## src/rtl/sram_pkg.sv

```systemverilog
// Shared SRAM constants and OBI bundle types for the SRAM subsystem.
package sram_pkg;

  localparam logic [31:0] SRAM_BASE_ADDR   = 32'h8000_0000;
  localparam int unsigned SRAM_NUM_BLOCKS  = 4;
  localparam int unsigned SRAM_BLOCK_BYTES = 2048;

  typedef enum logic {
    OWNER_M0 = 1'b0,
    OWNER_M1 = 1'b1
  } owner_e;

  typedef struct packed {
    logic        req;
    logic [31:0] addr;
    logic        we;
    logic [3:0]  be;
    logic [31:0] wdata;
  } obi_req_t;

  typedef struct packed {
    logic        gnt;
    logic        rvalid;
    logic [31:0] rdata;
  } obi_rsp_t;

endpackage

```

## src/rtl/sram_arb_id_fifo.sv

```systemverilog
// In-order owner-ID FIFO; push and pop may coincide, even when full.
module sram_arb_id_fifo #(
  parameter int unsigned DEPTH = 2,
  parameter int unsigned WIDTH = 1
) (
  input  logic                       clk_i,
  input  logic                       rst_i,
  input  logic                       push_i,
  input  logic                       pop_i,
  input  logic [WIDTH-1:0]           din_i,
  output logic [WIDTH-1:0]           dout_o,
  output logic                       empty_o,
  output logic                       full_o,
  output logic [$clog2(DEPTH+1)-1:0] count_o
);

  localparam int unsigned CW = $clog2(DEPTH + 1);
  localparam int unsigned PW = (DEPTH > 1) ? $clog2(DEPTH) : 1;

  logic [WIDTH-1:0] r_mem [DEPTH];
  logic [PW-1:0]    r_wr_ptr;
  logic [PW-1:0]    r_rd_ptr;
  logic [CW-1:0]    r_count;
  logic             w_push;
  logic             w_pop;

  function automatic logic [PW-1:0] next_ptr(input logic [PW-1:0] ptr);
    return (ptr == PW'(DEPTH - 1)) ? '0 : ptr + PW'(1);
  endfunction

  assign empty_o = (r_count == '0);
  assign full_o  = (r_count == CW'(DEPTH));
  assign count_o = r_count;
  assign dout_o  = r_mem[r_rd_ptr];

  assign w_pop  = pop_i & ~empty_o;
  // A pop in the same cycle frees the head slot, so a push into a full FIFO is legal then.
  assign w_push = push_i & (~full_o | w_pop);

  always_ff @(posedge clk_i) begin
    if (w_push) begin
      r_mem[r_wr_ptr] <= din_i;
    end
  end

  always_ff @(posedge clk_i or posedge rst_i) begin
    if (rst_i) begin
      r_wr_ptr <= '0;
      r_rd_ptr <= '0;
      r_count  <= '0;
    end else begin
      if (w_push) begin
        r_wr_ptr <= next_ptr(r_wr_ptr);
      end
      if (w_pop) begin
        r_rd_ptr <= next_ptr(r_rd_ptr);
      end
      if (w_push && !w_pop) begin
        r_count <= r_count + CW'(1);
      end else if (w_pop && !w_push) begin
        r_count <= r_count - CW'(1);
      end
    end
  end

endmodule

```

## src/rtl/sram_d_arbiter.sv

```systemverilog
// Round-robin two-master OBI arbiter onto the SRAM data port, with in-order response routing.
module sram_d_arbiter
  import sram_pkg::*;
#(
  parameter int unsigned MAX_OUTSTANDING = 2
) (
  input  logic        clk_i,
  input  logic        rst_i,

  input  logic        m0_req_i,
  output logic        m0_gnt_o,
  input  logic [31:0] m0_addr_i,
  input  logic        m0_we_i,
  input  logic [3:0]  m0_be_i,
  input  logic [31:0] m0_wdata_i,
  output logic        m0_rvalid_o,
  output logic [31:0] m0_rdata_o,

  input  logic        m1_req_i,
  output logic        m1_gnt_o,
  input  logic [31:0] m1_addr_i,
  input  logic        m1_we_i,
  input  logic [3:0]  m1_be_i,
  input  logic [31:0] m1_wdata_i,
  output logic        m1_rvalid_o,
  output logic [31:0] m1_rdata_o,

  output logic        sram_d_req_o,
  input  logic        sram_d_gnt_i,
  output logic [31:0] sram_d_addr_o,
  output logic        sram_d_we_o,
  output logic [3:0]  sram_d_be_o,
  output logic [31:0] sram_d_wdata_o,
  input  logic        sram_d_rvalid_i,
  input  logic [31:0] sram_d_rdata_i,

  output logic        resp_orphan_o
);

  localparam int unsigned CW = $clog2(MAX_OUTSTANDING + 1);

  obi_req_t      w_m0;
  obi_req_t      w_m1;
  obi_req_t      w_fwd;
  obi_rsp_t      w_down;
  owner_e        w_sel;
  owner_e        w_head;
  owner_e        r_last;
  logic [0:0]    w_head_raw;
  logic          w_fifo_full;
  logic          w_accept;
  logic          w_pop;
  logic          w_push;
  logic          w_empty;
  logic          w_full;
  logic [CW-1:0] w_count;

  assign w_m0   = '{req: m0_req_i, addr: m0_addr_i, we: m0_we_i, be: m0_be_i, wdata: m0_wdata_i};
  assign w_m1   = '{req: m1_req_i, addr: m1_addr_i, we: m1_we_i, be: m1_be_i, wdata: m1_wdata_i};
  assign w_down = '{gnt: sram_d_gnt_i, rvalid: sram_d_rvalid_i, rdata: sram_d_rdata_i};

  // On a tie the master that did not win the last accepted handshake goes next.
  always_comb begin
    w_sel = OWNER_M0;
    if (m1_req_i && !m0_req_i) begin
      w_sel = OWNER_M1;
    end else if (m0_req_i && m1_req_i) begin
      w_sel = (r_last == OWNER_M0) ? OWNER_M1 : OWNER_M0;
    end
  end

  assign w_fwd = (w_sel == OWNER_M1) ? w_m1 : w_m0;

  // A response in this cycle pops a slot, so a full FIFO does not block a new request.
  assign w_fifo_full = (w_count == CW'(MAX_OUTSTANDING)) & ~w_down.rvalid;

  assign sram_d_req_o   = w_fwd.req & ~w_fifo_full;
  assign sram_d_addr_o  = w_fwd.addr;
  assign sram_d_we_o    = w_fwd.we;
  assign sram_d_be_o    = w_fwd.be;
  assign sram_d_wdata_o = w_fwd.wdata;

  assign w_accept = sram_d_req_o & w_down.gnt;
  assign m0_gnt_o = w_accept & (w_sel == OWNER_M0);
  assign m1_gnt_o = w_accept & (w_sel == OWNER_M1);

  assign w_pop  = w_down.rvalid & ~w_empty;
  assign w_push = w_accept & (~w_full | w_pop);
  assign w_head = owner_e'(w_head_raw);

  assign m0_rvalid_o   = w_pop & (w_head == OWNER_M0);
  assign m1_rvalid_o   = w_pop & (w_head == OWNER_M1);
  assign m0_rdata_o    = w_down.rdata;
  assign m1_rdata_o    = w_down.rdata;
  assign resp_orphan_o = w_down.rvalid & w_empty;

  always_ff @(posedge clk_i or posedge rst_i) begin
    if (rst_i) begin
      r_last <= OWNER_M1;
    end else if (w_accept) begin
      r_last <= w_sel;
    end
  end

  sram_arb_id_fifo #(
    .DEPTH (MAX_OUTSTANDING),
    .WIDTH (1)
  ) u_id_fifo (
    .clk_i   (clk_i),
    .rst_i   (rst_i),
    .push_i  (w_push),
    .pop_i   (w_pop),
    .din_i   (w_sel),
    .dout_o  (w_head_raw),
    .empty_o (w_empty),
    .full_o  (w_full),
    .count_o (w_count)
  );

endmodule

```

## config.mk

```make
export PLATFORM = ihp-sg13g2
export DESIGN_NAME = sram_d_arbiter
export DESIGN_NICKNAME = d
export VERILOG_FILES = /design/src/rtl/sram_pkg.sv /design/src/rtl/sram_arb_id_fifo.sv /design/src/rtl/sram_d_arbiter.sv
export SDC_FILE = /design/constraint.sdc
export NUM_CORES = 1
export LEC_CHECK = 0
export BUFFER_PORTS_ARGS = -buffer_cell sg13g2_buf_1
export CORE_MARGIN = 24
export CORE_UTILIZATION = 27
export DETAILED_ROUTE_END_ITERATION = 10
export GPL_TIMING_DRIVEN = 0
export PLACE_DENSITY = 0.8
export SYNTH_ARGS = -nofsm -noshare
export SYNTH_HDL_FRONTEND = slang
export SYNTH_SLANG_ARGS = --single-unit
```

## constraint.sdc

```tcl
create_clock -name clk_i -period 0.8 [get_ports clk_i]
set_clock_uncertainty 0.05 [all_clocks]
set_input_delay 0.12 -clock clk_i [delete_from_list [all_inputs] [get_ports clk_i]]
set_output_delay 0.12 -clock clk_i [all_outputs]
set_load 0.005 [all_outputs]
```

==> metrics.md, run 1 <==
| Metric | Value |
|---|---|
| Setup ws final | `-0.399 ns` |
| Clock Latency Late Sink | `0.16 ns` |
| Hold Path Class | `in -> reg` |
| Largest net degree at the start of global routing | `9` |
| RSZ-0062 raised after global routing | `yes` |
| Worst path slowest cell | `dfrbpq_2` |
| Vias per cell | `4.75` |
| Nets@finish | `around 670` |
| Iteration-0 DRC count of the detailed router | `117` |
| Largest family of logic cells by synthesized area | `multiplexers` |
| N_diodes | `0` |
| Syn-to-layout area delta | `110%` |
| Max incr delay on CP | `about 0.19 ns` |
| Via Count | `2357` |
| Grt ovf | `0` |
| Leakage | `around 290 nW` |
| Crit Path Category | `reg -> out` |
| Die Ht | `147 um` |
| Violated checks | `setup timing` |
| Tot GR Track Use | `9.83%` |
| Netlist cell types | `22` |
| Ys Warns | `1` |
| Yosys reg bits | `7` |
| Final core occ | `between 50% and 60%` |
| GP Congestion | `0.678` |
| Dpl ws | `-0.801 ns` |
| Fmax | `0.834 GHz` |
| Tap Count | `0` |
| Max-fanout violation count | `0` |
| Cts-stage hold buffer count | `0` |
| PwrDens | `roughly 500 nW/um^2` |
| CTS tree | `built` |
| Routed Antenna Nets | `0` |
| WP data arrival | `1.03 ns` |
| Post-Syn Instances | `186` |
| Post-synthesis mux area share | `between 40% and 50%` |
| Crit path launch type | `register` |
| CP delay by family, top | `buffers and inverters` |
| Core area | `9340 sq um` |
| H-tree Lvls | `1` |
| Status | `finished, violations left` |
| Cells along the critical path | `inv_2 -> a21oi_2 -> buf_8 -> buf_16 -> buf_8 -> buf_16 -> mux2_1 -> buf_1` |
| Syn Std Cell Area | `2660 sq um` |
| # IOs | `approximately 320` |
| Starting Density | `roughly 28%` |
| Layout cell share with drive strength beyond 1 | `20.8%` |
| Critical Path End Type | `primary output` |
| Period Utilization, post-route | `150%` |
| First-pass GRT wire length | `22300 um` |
| Compound-Gate Fraction of Synth Area | `4.64%` |
| Horiz. Die Dim | `147 um` |
| Initial antenna violation count | `0` |
| Total power | `between 2 and 3 mW` |
| Area contributors post-synth | `mux2_1 50%, buf_1 17%, dfrbpq_1 13%` |
| Crit-path max FO | `8` |
| Post-Layout Cell Count | `approximately 500` |
| Min Clock Period, post-route | `1.20 ns` |
| CTS Root Cell | `buf_4` |
| Total wire length | `17100 um` |
| Slew @ Worst Pin | `0.232 ns` |
| I/O Buffers | `roughly 280` |
| Final Max Slew Viols | `0` |
| Seq/Total Area, Yosys | `12.9%` |
| Final setup vio count | `81` |
| Worst-case clock buffer depth | `2` |
| Worst slew margin | `90.8%` |
| Avg Cell Area, Syn | `14.3 sq um` |
| CTS sink cnt | `7` |
| Placed cell count | `477` |
| Cts bufs inserted | `3` |
| Number of global-route vias before repair | `2437` |
| Post-route DRC violation count | `0` |
| Post-synth top area share | `49.9%` |
| WP data required | `0.63 ns` |
| Length of the first detailed-routing pass in iterations | `4` |
| Row count | `25` |
| Synth area leader | `mux2_1` |
| Hold Fails Final Rpt | `0` |
| Post-synthesis xor/xnor area fraction | `1.64%` |
| Die area | `21700 sq um` |
| Largest vdd supply drop | `7.35 mV` |
| Buffers & Inverters on Critical Path | `6` |
| Clk slew on worst S/H paths | `0.03 ns` |
| HPWL Detailed | `15300 um` |
| R2R setup slack | `-0.15 ns` |
| WL/cell | `about 34 um` |
| Max cap viols | `0` |
| Simple-gate share of the synthesized area | `4.71%` |
cell families (layout without fill, tap and decap cells):
| family | after synthesis | in the layout |
|---|---|---|
| muxes | 73 | 73 |
| other | 1 | 2 |
| DFF | 7 | 7 |
| AOI/OAI and AO/OA | 11 | 11 |
| buffers and inverters | 78 | 387 |
| xor gates and xnor gates | 3 | 3 |
| and+or+nand+nor | 13 | 13 |
report_power, final:
part	switching (mW)	internal, mW	total [mW]
sequential	0.0652	0.673	0.738
clock	0.0821	0.141	0.223
combinational	0.678	1.21	1.89
area by class of cell:
cell class | count | area, sq um
flip-flops and latches | 7 | 350
clock buffers | 3 | 43.5
tie cells | 2 | 14.5
fillers | 517 | 3770
multi-input cells | 100 | 1620
repair buffers | 305 | 2800
clock inverters | 1 | 5.44
inverters | 6 | 43.5
plain buffers | 72 | 697
per-stage QoR:
stage                     hold WS [ns]  setup TNS, ns  area [sq um]
final                            0.199         -26.17          5580
after detailed placement         0.233         -49.78          4770
after global routing             0.220         -29.51          5580
after floorplan                  0.214         -0.413          2660
after global placement           0.232         -11.40          4710
after CTS                        0.201         -25.86          5360
layout by cell type (no fill, tap or decap):
cell type / count
mux2_1: 73
buf_8: 9
inv_4: 1
dfrbpq_1: 3
buf_16: 13
a22oi_1: 1
nor2_2: 1
o21ai_1: 4
buf_1: 290
nor2b_1: 2
nand2b_1: 1
a21oi_1: 2
buf_2: 65
inv_2: 3
xor2_1: 1
nor2b_2: 2
nor2_1: 1
xnor2_1: 2
a21oi_2: 2
inv_1: 3
tiehi: 2
and2_1: 3
dfrbpq_2: 4
and3_1: 1
buf_4: 3
nand2_1: 1
or4_1: 1
a221oi_1: 2
tightest hold or removal path, delay by kind of cell:
kind                   cells  cell delay [ns]
AOI/OAI and AO/OA          1             0.06
muxes                      1             0.09
buffers and inverters      1             0.08
synthesized netlist by cell type:
| master | n |
|---|---|
| dfrbpq_1 | 7 |
| inv_1 | 4 |
| mux2_1 | 73 |
| a22oi_1 | 1 |
| a221oi_1 | 2 |
| nor2_1 | 2 |
| or4_1 | 1 |
| a21oi_2 | 2 |
| xnor2_1 | 2 |
| o21ai_1 | 4 |
| xor2_1 | 1 |
| buf_1 | 64 |
| nand2_1 | 1 |
| nor2b_1 | 3 |
| nor2b_2 | 1 |
| and3_1 | 1 |
| tiehi | 1 |
| and2_1 | 3 |
| inv_2 | 2 |
| nand2b_1 | 1 |
| a21oi_1 | 2 |
| buf_8 | 8 |
registers in the layout, indices dropped and copies added (netlist names):
register,cells
u_id_fifo.r_wr_ptr,1
u_id_fifo.r_rd_ptr,1
u_id_fifo.count_o,2
r_last,1
u_id_fifo.r_mem,2
per-layer routing:
layer	up-vias	global-route usage [%]	routed length, um
Metal1	1202	-	-
Metal2	1101	25.3	9530
Metal3	52	14.9	7190
Metal4	2	0.275	331
Metal5	-	0	7
final timing paths:
check / from / endpoint / cells past startpoint
worst max-delay path: r_last / sram_d_addr_o[5] / 8
worst max register to register: u_id_fifo.count_o[1] / u_id_fifo.r_mem[0] / 4
max in group asynchronous: rst_i / u_id_fifo.r_wr_ptr / 2
worst min register to register: u_id_fifo.r_rd_ptr / u_id_fifo.r_rd_ptr / 1
min in group asynchronous: rst_i / u_id_fifo.r_rd_ptr / 2
worst min-delay path: m1_req_i / r_last / 3
repair_timing:
| item | 4_1_cts | 5_1_grt |
|---|---|---|
| setup buffers | 11 | 5 |
| endpoints found under the setup margin | 80 | 81 |
| pin swaps | 5 | 5 |
| gates resized for setup | 93 | 29 |
Note: power is estimated with default switching activity, not from simulation.
==> inputs of run 2 (changes only) <==
Settings changed: MAX_ROUTING_LAYER set to Metal4.
==> run 2 against run 1 <==
Against the previous run: the flow still finishes with violations (setup timing); flip-flop and latch count did not move; first-iteration DRC count rose by 2.6%; non-clock buffer count did not move; via count fell by 0.98%; critical endpoint unchanged; maximum frequency barely moved; register-to-register slack barely moved; sequential share of layout area barely moved; die area did not move; worst setup slack got worse by 0.0011 ns; total power rose by 0.75%; global-route usage rose by 3.8 points; highest routed layer is now Metal4; cell area rose by 0.23%.
==> metrics.md, run 2 (same netlist as run 1, synthesis figures left out) <==
| Metric | Value |
|---|---|
| Iteration-0 DRC count of the detailed router | `120 (+2.6%)` |
| Most common cell after layout, fill and taps aside | `buf_1` |
| Setup ws final | `-0.400 ns (-0.00111 ns)` |
| Starting Density | `28.4% (unchanged)` |
| CTS Root Cell | `buf_4` |
| Period Utilization, post-route | `150% (about the same)` |
| Max incr delay on CP | `0.19 ns (about the same)` |
| N_diodes | `0 (unchanged)` |
| Final setup vio count | `81 (unchanged)` |
| GP Congestion | `0.862 (+27%)` |
| Largest net degree at the start of global routing | `9 (unchanged)` |
| Vias per cell | `4.71 (-0.98%)` |
| Cts bufs inserted | `3 (unchanged)` |
| Syn-to-layout area delta | `110%` |
| Min Clock Period, post-route | `1.20 ns (+0.00111 ns)` |
| PwrDens | `514 nW/um^2 (+0.52%)` |
| Worst-case clock buffer depth | `2 (unchanged)` |
| HPWL Detailed | `15300 um (unchanged)` |
| Final instance area | `5590 sq um (+0.23%)` |
| WL/cell | `34.2 um (-0.46%)` |
| Max cap viols | `0 (unchanged)` |
| Final Max Slew Viols | `0 (unchanged)` |
| Dpl ws | `-0.801 ns (unchanged)` |
| Post-Place Cell Area | `4770 sq um (unchanged)` |
| Number of global-route vias before repair | `2442 (+0.21%)` |
| Fillers | `514 (-0.58%)` |
| Worst slew margin | `90.8% (about the same)` |
| Layout cell share with drive strength beyond 1 | `20.6% (-0.20 points)` |
| Critical Path End Type | `primary output` |
| Final core occ | `59.8% (+0.14 points)` |
| Tot GR Track Use | `13.6% (+3.8 points)` |
| WHS | `0.204 ns (+0.00435 ns)` |
| Total wire length | `17000 um (-0.46%)` |
| WP data required | `0.63 ns (about the same)` |
| Clock share of power | `7.8% (about the same)` |
| Comb pwr share | `66.3% (about the same)` |
| Internal power | `2.05 mW (+0.94%)` |
| Max-fanout violation count | `0 (unchanged)` |
| Fmax | `0.833 GHz (about the same)` |
| Flop pwr share | `25.9% (about the same)` |
| Initial antenna violation count | `0 (unchanged)` |
| Hold Path Class | `in -> reg` |
| Violated checks | `setup timing` |
| Cts-stage hold buffer count | `0 (unchanged)` |
| Routed Antenna Nets | `0 (unchanged)` |
| Die Ht | `147 um (unchanged)` |
| Status | `finished, violations left` |
| H-tree Lvls | `1 (unchanged)` |
| Switching share of power | `28.8% (-0.13 points)` |
| CTS tree | `built` |
| I/O Buffers | `282 (unchanged)` |
| Largest vdd supply drop | `7.33 mV (-0.20%)` |
| Crit-path max FO | `8 (unchanged)` |
| Horiz. Die Dim | `147 um (unchanged)` |
| Grt ovf | `0 (unchanged)` |
| Multi-input logic area | `1620 sq um (unchanged)` |
| CTS sink cnt | `7 (unchanged)` |
| Crit Path Category | `reg -> out` |
| Total negative slack | `-26.19 ns (-0.0251 ns)` |
| Core area | `9340 sq um (unchanged)` |
| Switch Pwr | `0.827 mW (+0.29%)` |
| Nets@finish | `673 (unchanged)` |
| Clock Latency Late Sink | `0.16 ns (about the same)` |
| Row count | `25 (unchanged)` |
| Crit path launch type | `register` |
| Most frequent cells in the layout | `291 x buf_1, 73 x mux2_1, 63 x buf_2` |
| Slew @ Worst Pin | `0.230 ns (-0.00167 ns)` |
| WP data arrival | `1.03 ns (about the same)` |
| Length of the first detailed-routing pass in iterations | `4 (unchanged)` |
| Tap Count | `0 (unchanged)` |
| Post-route DRC violation count | `0 (unchanged)` |
| Via Count | `2334 (-0.98%)` |
| RSZ-0062 raised after global routing | `yes` |
| Leakage | `286 nW (about the same)` |
| Clk slew on worst S/H paths | `0.03 ns (about the same)` |
| # IOs | `315 (unchanged)` |
| First-pass GRT wire length | `22300 um (+0.29%)` |
| Worst path slowest cell | `dfrbpq_2` |
| Die area | `21700 sq um (unchanged)` |
| Cells along the critical path | `inv_2 -> a21oi_2 -> buf_8 -> buf_16 -> buf_8 -> buf_16 -> mux2_1 -> buf_1` |
| Register area | `350 sq um (unchanged)` |
| Hold Fails Final Rpt | `0 (unchanged)` |
==> run 2: final cells by class <==
| type | instances | area share [%] |
|---|---|---|
| buffer | 72 | 12.5 |
| sequential | 7 | 6.26 |
| tie | 2 | 0.260 |
| inverter | 6 | 0.779 |
| clock buffer | 3 | 0.779 |
| multi-input combinational | 100 | 29.0 |
| clock inverter | 1 | 0.0974 |
| timing repair buffer | 305 | 50.3 |
==> run 2: timing repair <==
item | in CTS | in global routing
setup buffers | 11 | 5
resized for setup | 93 | 29
pin swaps | 5 | 5
endpoints found under the setup margin | 80 | 81
==> run 2: stage by stage <==
| step | power (mW) | std cells |
|---|---|---|
| finish | 2.87 | 496 |
| global placement | 2.08 | 469 |
| detailed placement | 2.14 | 477 |
| CTS | 2.68 | 492 |
| global route | 3.02 | 496 |
| floorplan | 1.52 | 187 |
==> run 2: worst max-delay path: cells and delay by family, from the launching register on <==
family / cells / cell delay [ns]
muxes: 1 / 0.17
buffers and inverters: 6 / 0.44
AOI/OAI and AO/OA: 1 / 0.07
DFF: 1 / 0.19
==> run 2: power by group through the flow <==
stage,registers [mW],clock network [mW],logic (mW)
floorplan,0.714,0,0.805
global placement,0.730,0,1.35
detailed placement,0.736,0,1.40
CTS,0.741,0.223,1.72
global route,0.755,0.238,2.03
finish,0.744,0.223,1.91
==> run 2: worst paths after layout <==
path	startpoint	depth (start not counted)	slack, ns	end
max	r_last	8	-0.40	sram_d_addr_o[5]
min	m1_req_i	3	0.20	r_last
max reg2reg	u_id_fifo.count_o[1]	4	-0.14	u_id_fifo.r_mem[0]
min reg2reg	u_id_fifo.r_rd_ptr	1	0.24	u_id_fifo.r_rd_ptr
max in group asynchronous	rst_i	2	0.47	u_id_fifo.r_wr_ptr
min in group asynchronous	rst_i	2	0.21	u_id_fifo.count_o[1]
==> run 2: metal layers <==
layer	global-route usage, %	wire (um)
Metal4	0.190	298
Metal5	-	0
Metal2	25.5	9480
Metal3	14.9	7190
==> inputs of run 3 (changes only) <==
Settings changed: GPL_ROUTABILITY_DRIVEN set to 0, PLACE_DENSITY 0.8 to 0.84.
==> run 3 against run 2 <==
Against the previous run: the run still ends with setup timing unresolved; clock-buffer cell count did not move; cell count is 0.20% lower; wire length decreased by 3.5%; worst setup slack better by 0.013 ns; critical path depth unchanged; register-to-register slack better by 0.04 ns; via count down 3.1%; die area unchanged; largest cell class unchanged.
==> metrics.md, run 3 (same netlist as run 1, synthesis figures left out) <==
| Metric | Value |
|---|---|
| Period Utilization, post-route | `148% (-1.6 points)` |
| Flop pwr share | `26.6% (+0.7 points)` |
| Core area | `9340 sq um (unchanged)` |
| WHS | `0.215 ns (+0.0115 ns)` |
| Switch Pwr | `0.792 mW (-4.2%)` |
| PwrDens | `501 nW/um^2 (-2.5%)` |
| Post-Layout Cell Count | `495 (-0.20%)` |
| Worst-case clock buffer depth | `2 (unchanged)` |
| # IOs | `315 (unchanged)` |
| Most frequent cells in the layout | `300 x buf_1, 73 x mux2_1, 57 x buf_2` |
| Setup ws final | `-0.387 ns (+0.0131 ns)` |
| Syn-to-layout area delta | `106%` |
| Total wire length | `16400 um (-3.5%)` |
| Fmax | `0.843 GHz (+1.1%)` |
| Comb pwr share | `65.5% (-0.8 points)` |
| RSZ-0062 raised after global routing | `yes` |
| I/O Buffers | `282 (unchanged)` |
| FF-to-FF Start | `u_id_fifo.count_o[1]` |
| Total negative slack | `-25.86 ns (+0.327 ns)` |
| Status | `finished, violations left` |
| Largest vdd supply drop | `7.89 mV (+7.7%)` |
| Hold Fails Final Rpt | `0 (unchanged)` |
| Slew @ Worst Pin | `0.226 ns (-0.00430 ns)` |
| Die Ht | `147 um (unchanged)` |
| Clock share of power | `7.9% (about the same)` |
| Internal power | `1.95 mW (-4.6%)` |
| WP data arrival | `1.02 ns (about the same)` |
| Starting Density | `28.4% (unchanged)` |
| Initial antenna violation count | `0 (unchanged)` |
| Length of the first detailed-routing pass in iterations | `4 (unchanged)` |
| Post-route DRC violation count | `0 (unchanged)` |
| CTS sink cnt | `7 (unchanged)` |
| Vias per cell | `4.57 (-2.9%)` |
| Number of global-route vias before repair | `2308 (-5.5%)` |
| Min Clock Period, post-route | `1.19 ns (-0.0131 ns)` |
| Final Max Slew Viols | `0 (unchanged)` |
| N_diodes | `0 (unchanged)` |
| Iteration-0 DRC count of the detailed router | `77 (-36%)` |
| Layout cell share with drive strength beyond 1 | `18.0% (-2.6 points)` |
| HPWL Detailed | `14900 um (-2.4%)` |
| Via Count | `2262 (-3.1%)` |
| Max cap viols | `0 (unchanged)` |
| Row count | `25 (unchanged)` |
| Total power | `2.74 mW (-4.5%)` |
| Max-fanout violation count | `0 (unchanged)` |
| Horiz. Die Dim | `147 um (unchanged)` |
| WP data required | `0.63 ns (about the same)` |
| CTS Root Cell | `buf_4` |
| Crit Path Category | `reg -> out` |
| Crit path launch type | `register` |
| Leakage | `293 nW (+2.4%)` |
| First-pass GRT wire length | `21400 um (-4.3%)` |
| Nets@finish | `672 (-0.15%)` |
| Hold Path Class | `in -> async` |
| Tot GR Track Use | `13.2% (-0.48 points)` |
| R2R setup slack | `-0.10 ns (+0.04 ns)` |
| Critical Path End Type | `primary output` |
| Switching share of power | `28.9% (+0.073 points)` |
| Clk slew on worst S/H paths | `0.03 ns (about the same)` |
| Worst slew margin | `91.0% (+0.17 points)` |
| H-tree Lvls | `1 (unchanged)` |
| WL/cell | `33.1 um (-3.3%)` |
| Placed cell count | `477 (unchanged)` |
| Tap Count | `0 (unchanged)` |
| RR Endpoint | `u_id_fifo.r_mem[0]` |
| Clock Latency Late Sink | `0.16 ns (about the same)` |
| Cts bufs inserted | `3 (unchanged)` |
| Largest net degree at the start of global routing | `9 (unchanged)` |
| Final core occ | `58.6% (-1.2 points)` |
| Final setup vio count | `80 (-1.2%)` |
| Cts-stage hold buffer count | `0 (unchanged)` |
| Routed Antenna Nets | `0 (unchanged)` |
| Most common cell after layout, fill and taps aside | `buf_1` |
| Die area | `21700 sq um (unchanged)` |
| Grt ovf | `0 (unchanged)` |
| Violated checks | `setup timing` |
| Crit-path max FO | `8 (unchanged)` |
| R2R depth | `4 (unchanged)` |
| CTS tree | `built` |
run 3: critical path: stages (launching register included):
cell      delay [ns]
dfrbpq_2        0.19
inv_2           0.03
a21oi_2         0.07
buf_8           0.09
buf_16          0.08
buf_8           0.08
buf_16          0.07
mux2_1          0.16
buf_2           0.09
run 3: routing by layer:
layer	up-vias	track usage, %	wire length (um)
Metal5	-	-	0
Metal4	0	0	79
Metal3	22	15.0	7510
Metal2	1039	23.9	8790
Metal1	1201	-	-
run 3: power groups by stage:
stage	logic [mW]	clock network (mW)	registers, mW
floorplan	0.805	0	0.714
global placement	1.34	0	0.730
detailed placement	1.40	0	0.732
CTS	1.73	0.223	0.731
global route	1.92	0.245	0.745
finish	1.80	0.216	0.731
run 3: stage by stage:
step	area [sq um]	setup WS [ns]
3_5_place_dp	4770	-0.822
3_3_place_gp	4710	-0.177
6_report	5480	-0.387
5_1_grt	5480	-0.447
4_1_cts	5370	-0.395
2_1_floorplan	2660	-0.00660
run 3: worst max-delay path by stage:
stage / from / end / cells after the start
final: r_last / sram_d_wdata_o[7] / 8
after global routing: r_last / sram_d_wdata_o[7] / 8
after CTS: r_last / sram_d_wdata_o[7] / 8
after detailed placement: m1_req_i / sram_d_wdata_o[29] / 9
after global placement: m1_req_i / sram_d_addr_o[2] / 7
after floorplan: r_last / sram_d_addr_o[0] / 5
run 3: what timing repair did:
item | CTS | global route
pin swaps | 5 | 3
resized for setup | 90 | 14
setup endpoints to repair | 80 | 81
setup buffers | 8 | 6
cloned | 0 | 0
run 3: layout make-up:
cell class	instances	area, sq um
inverters	6	43.5
multi-input cells	100	1620
clock inverters	1	5.44
fillers	516	3870
repair buffers	304	2660
flip-flops and latches	7	347
tie cells	2	14.5
clock buffers	3	43.5
plain buffers	72	740
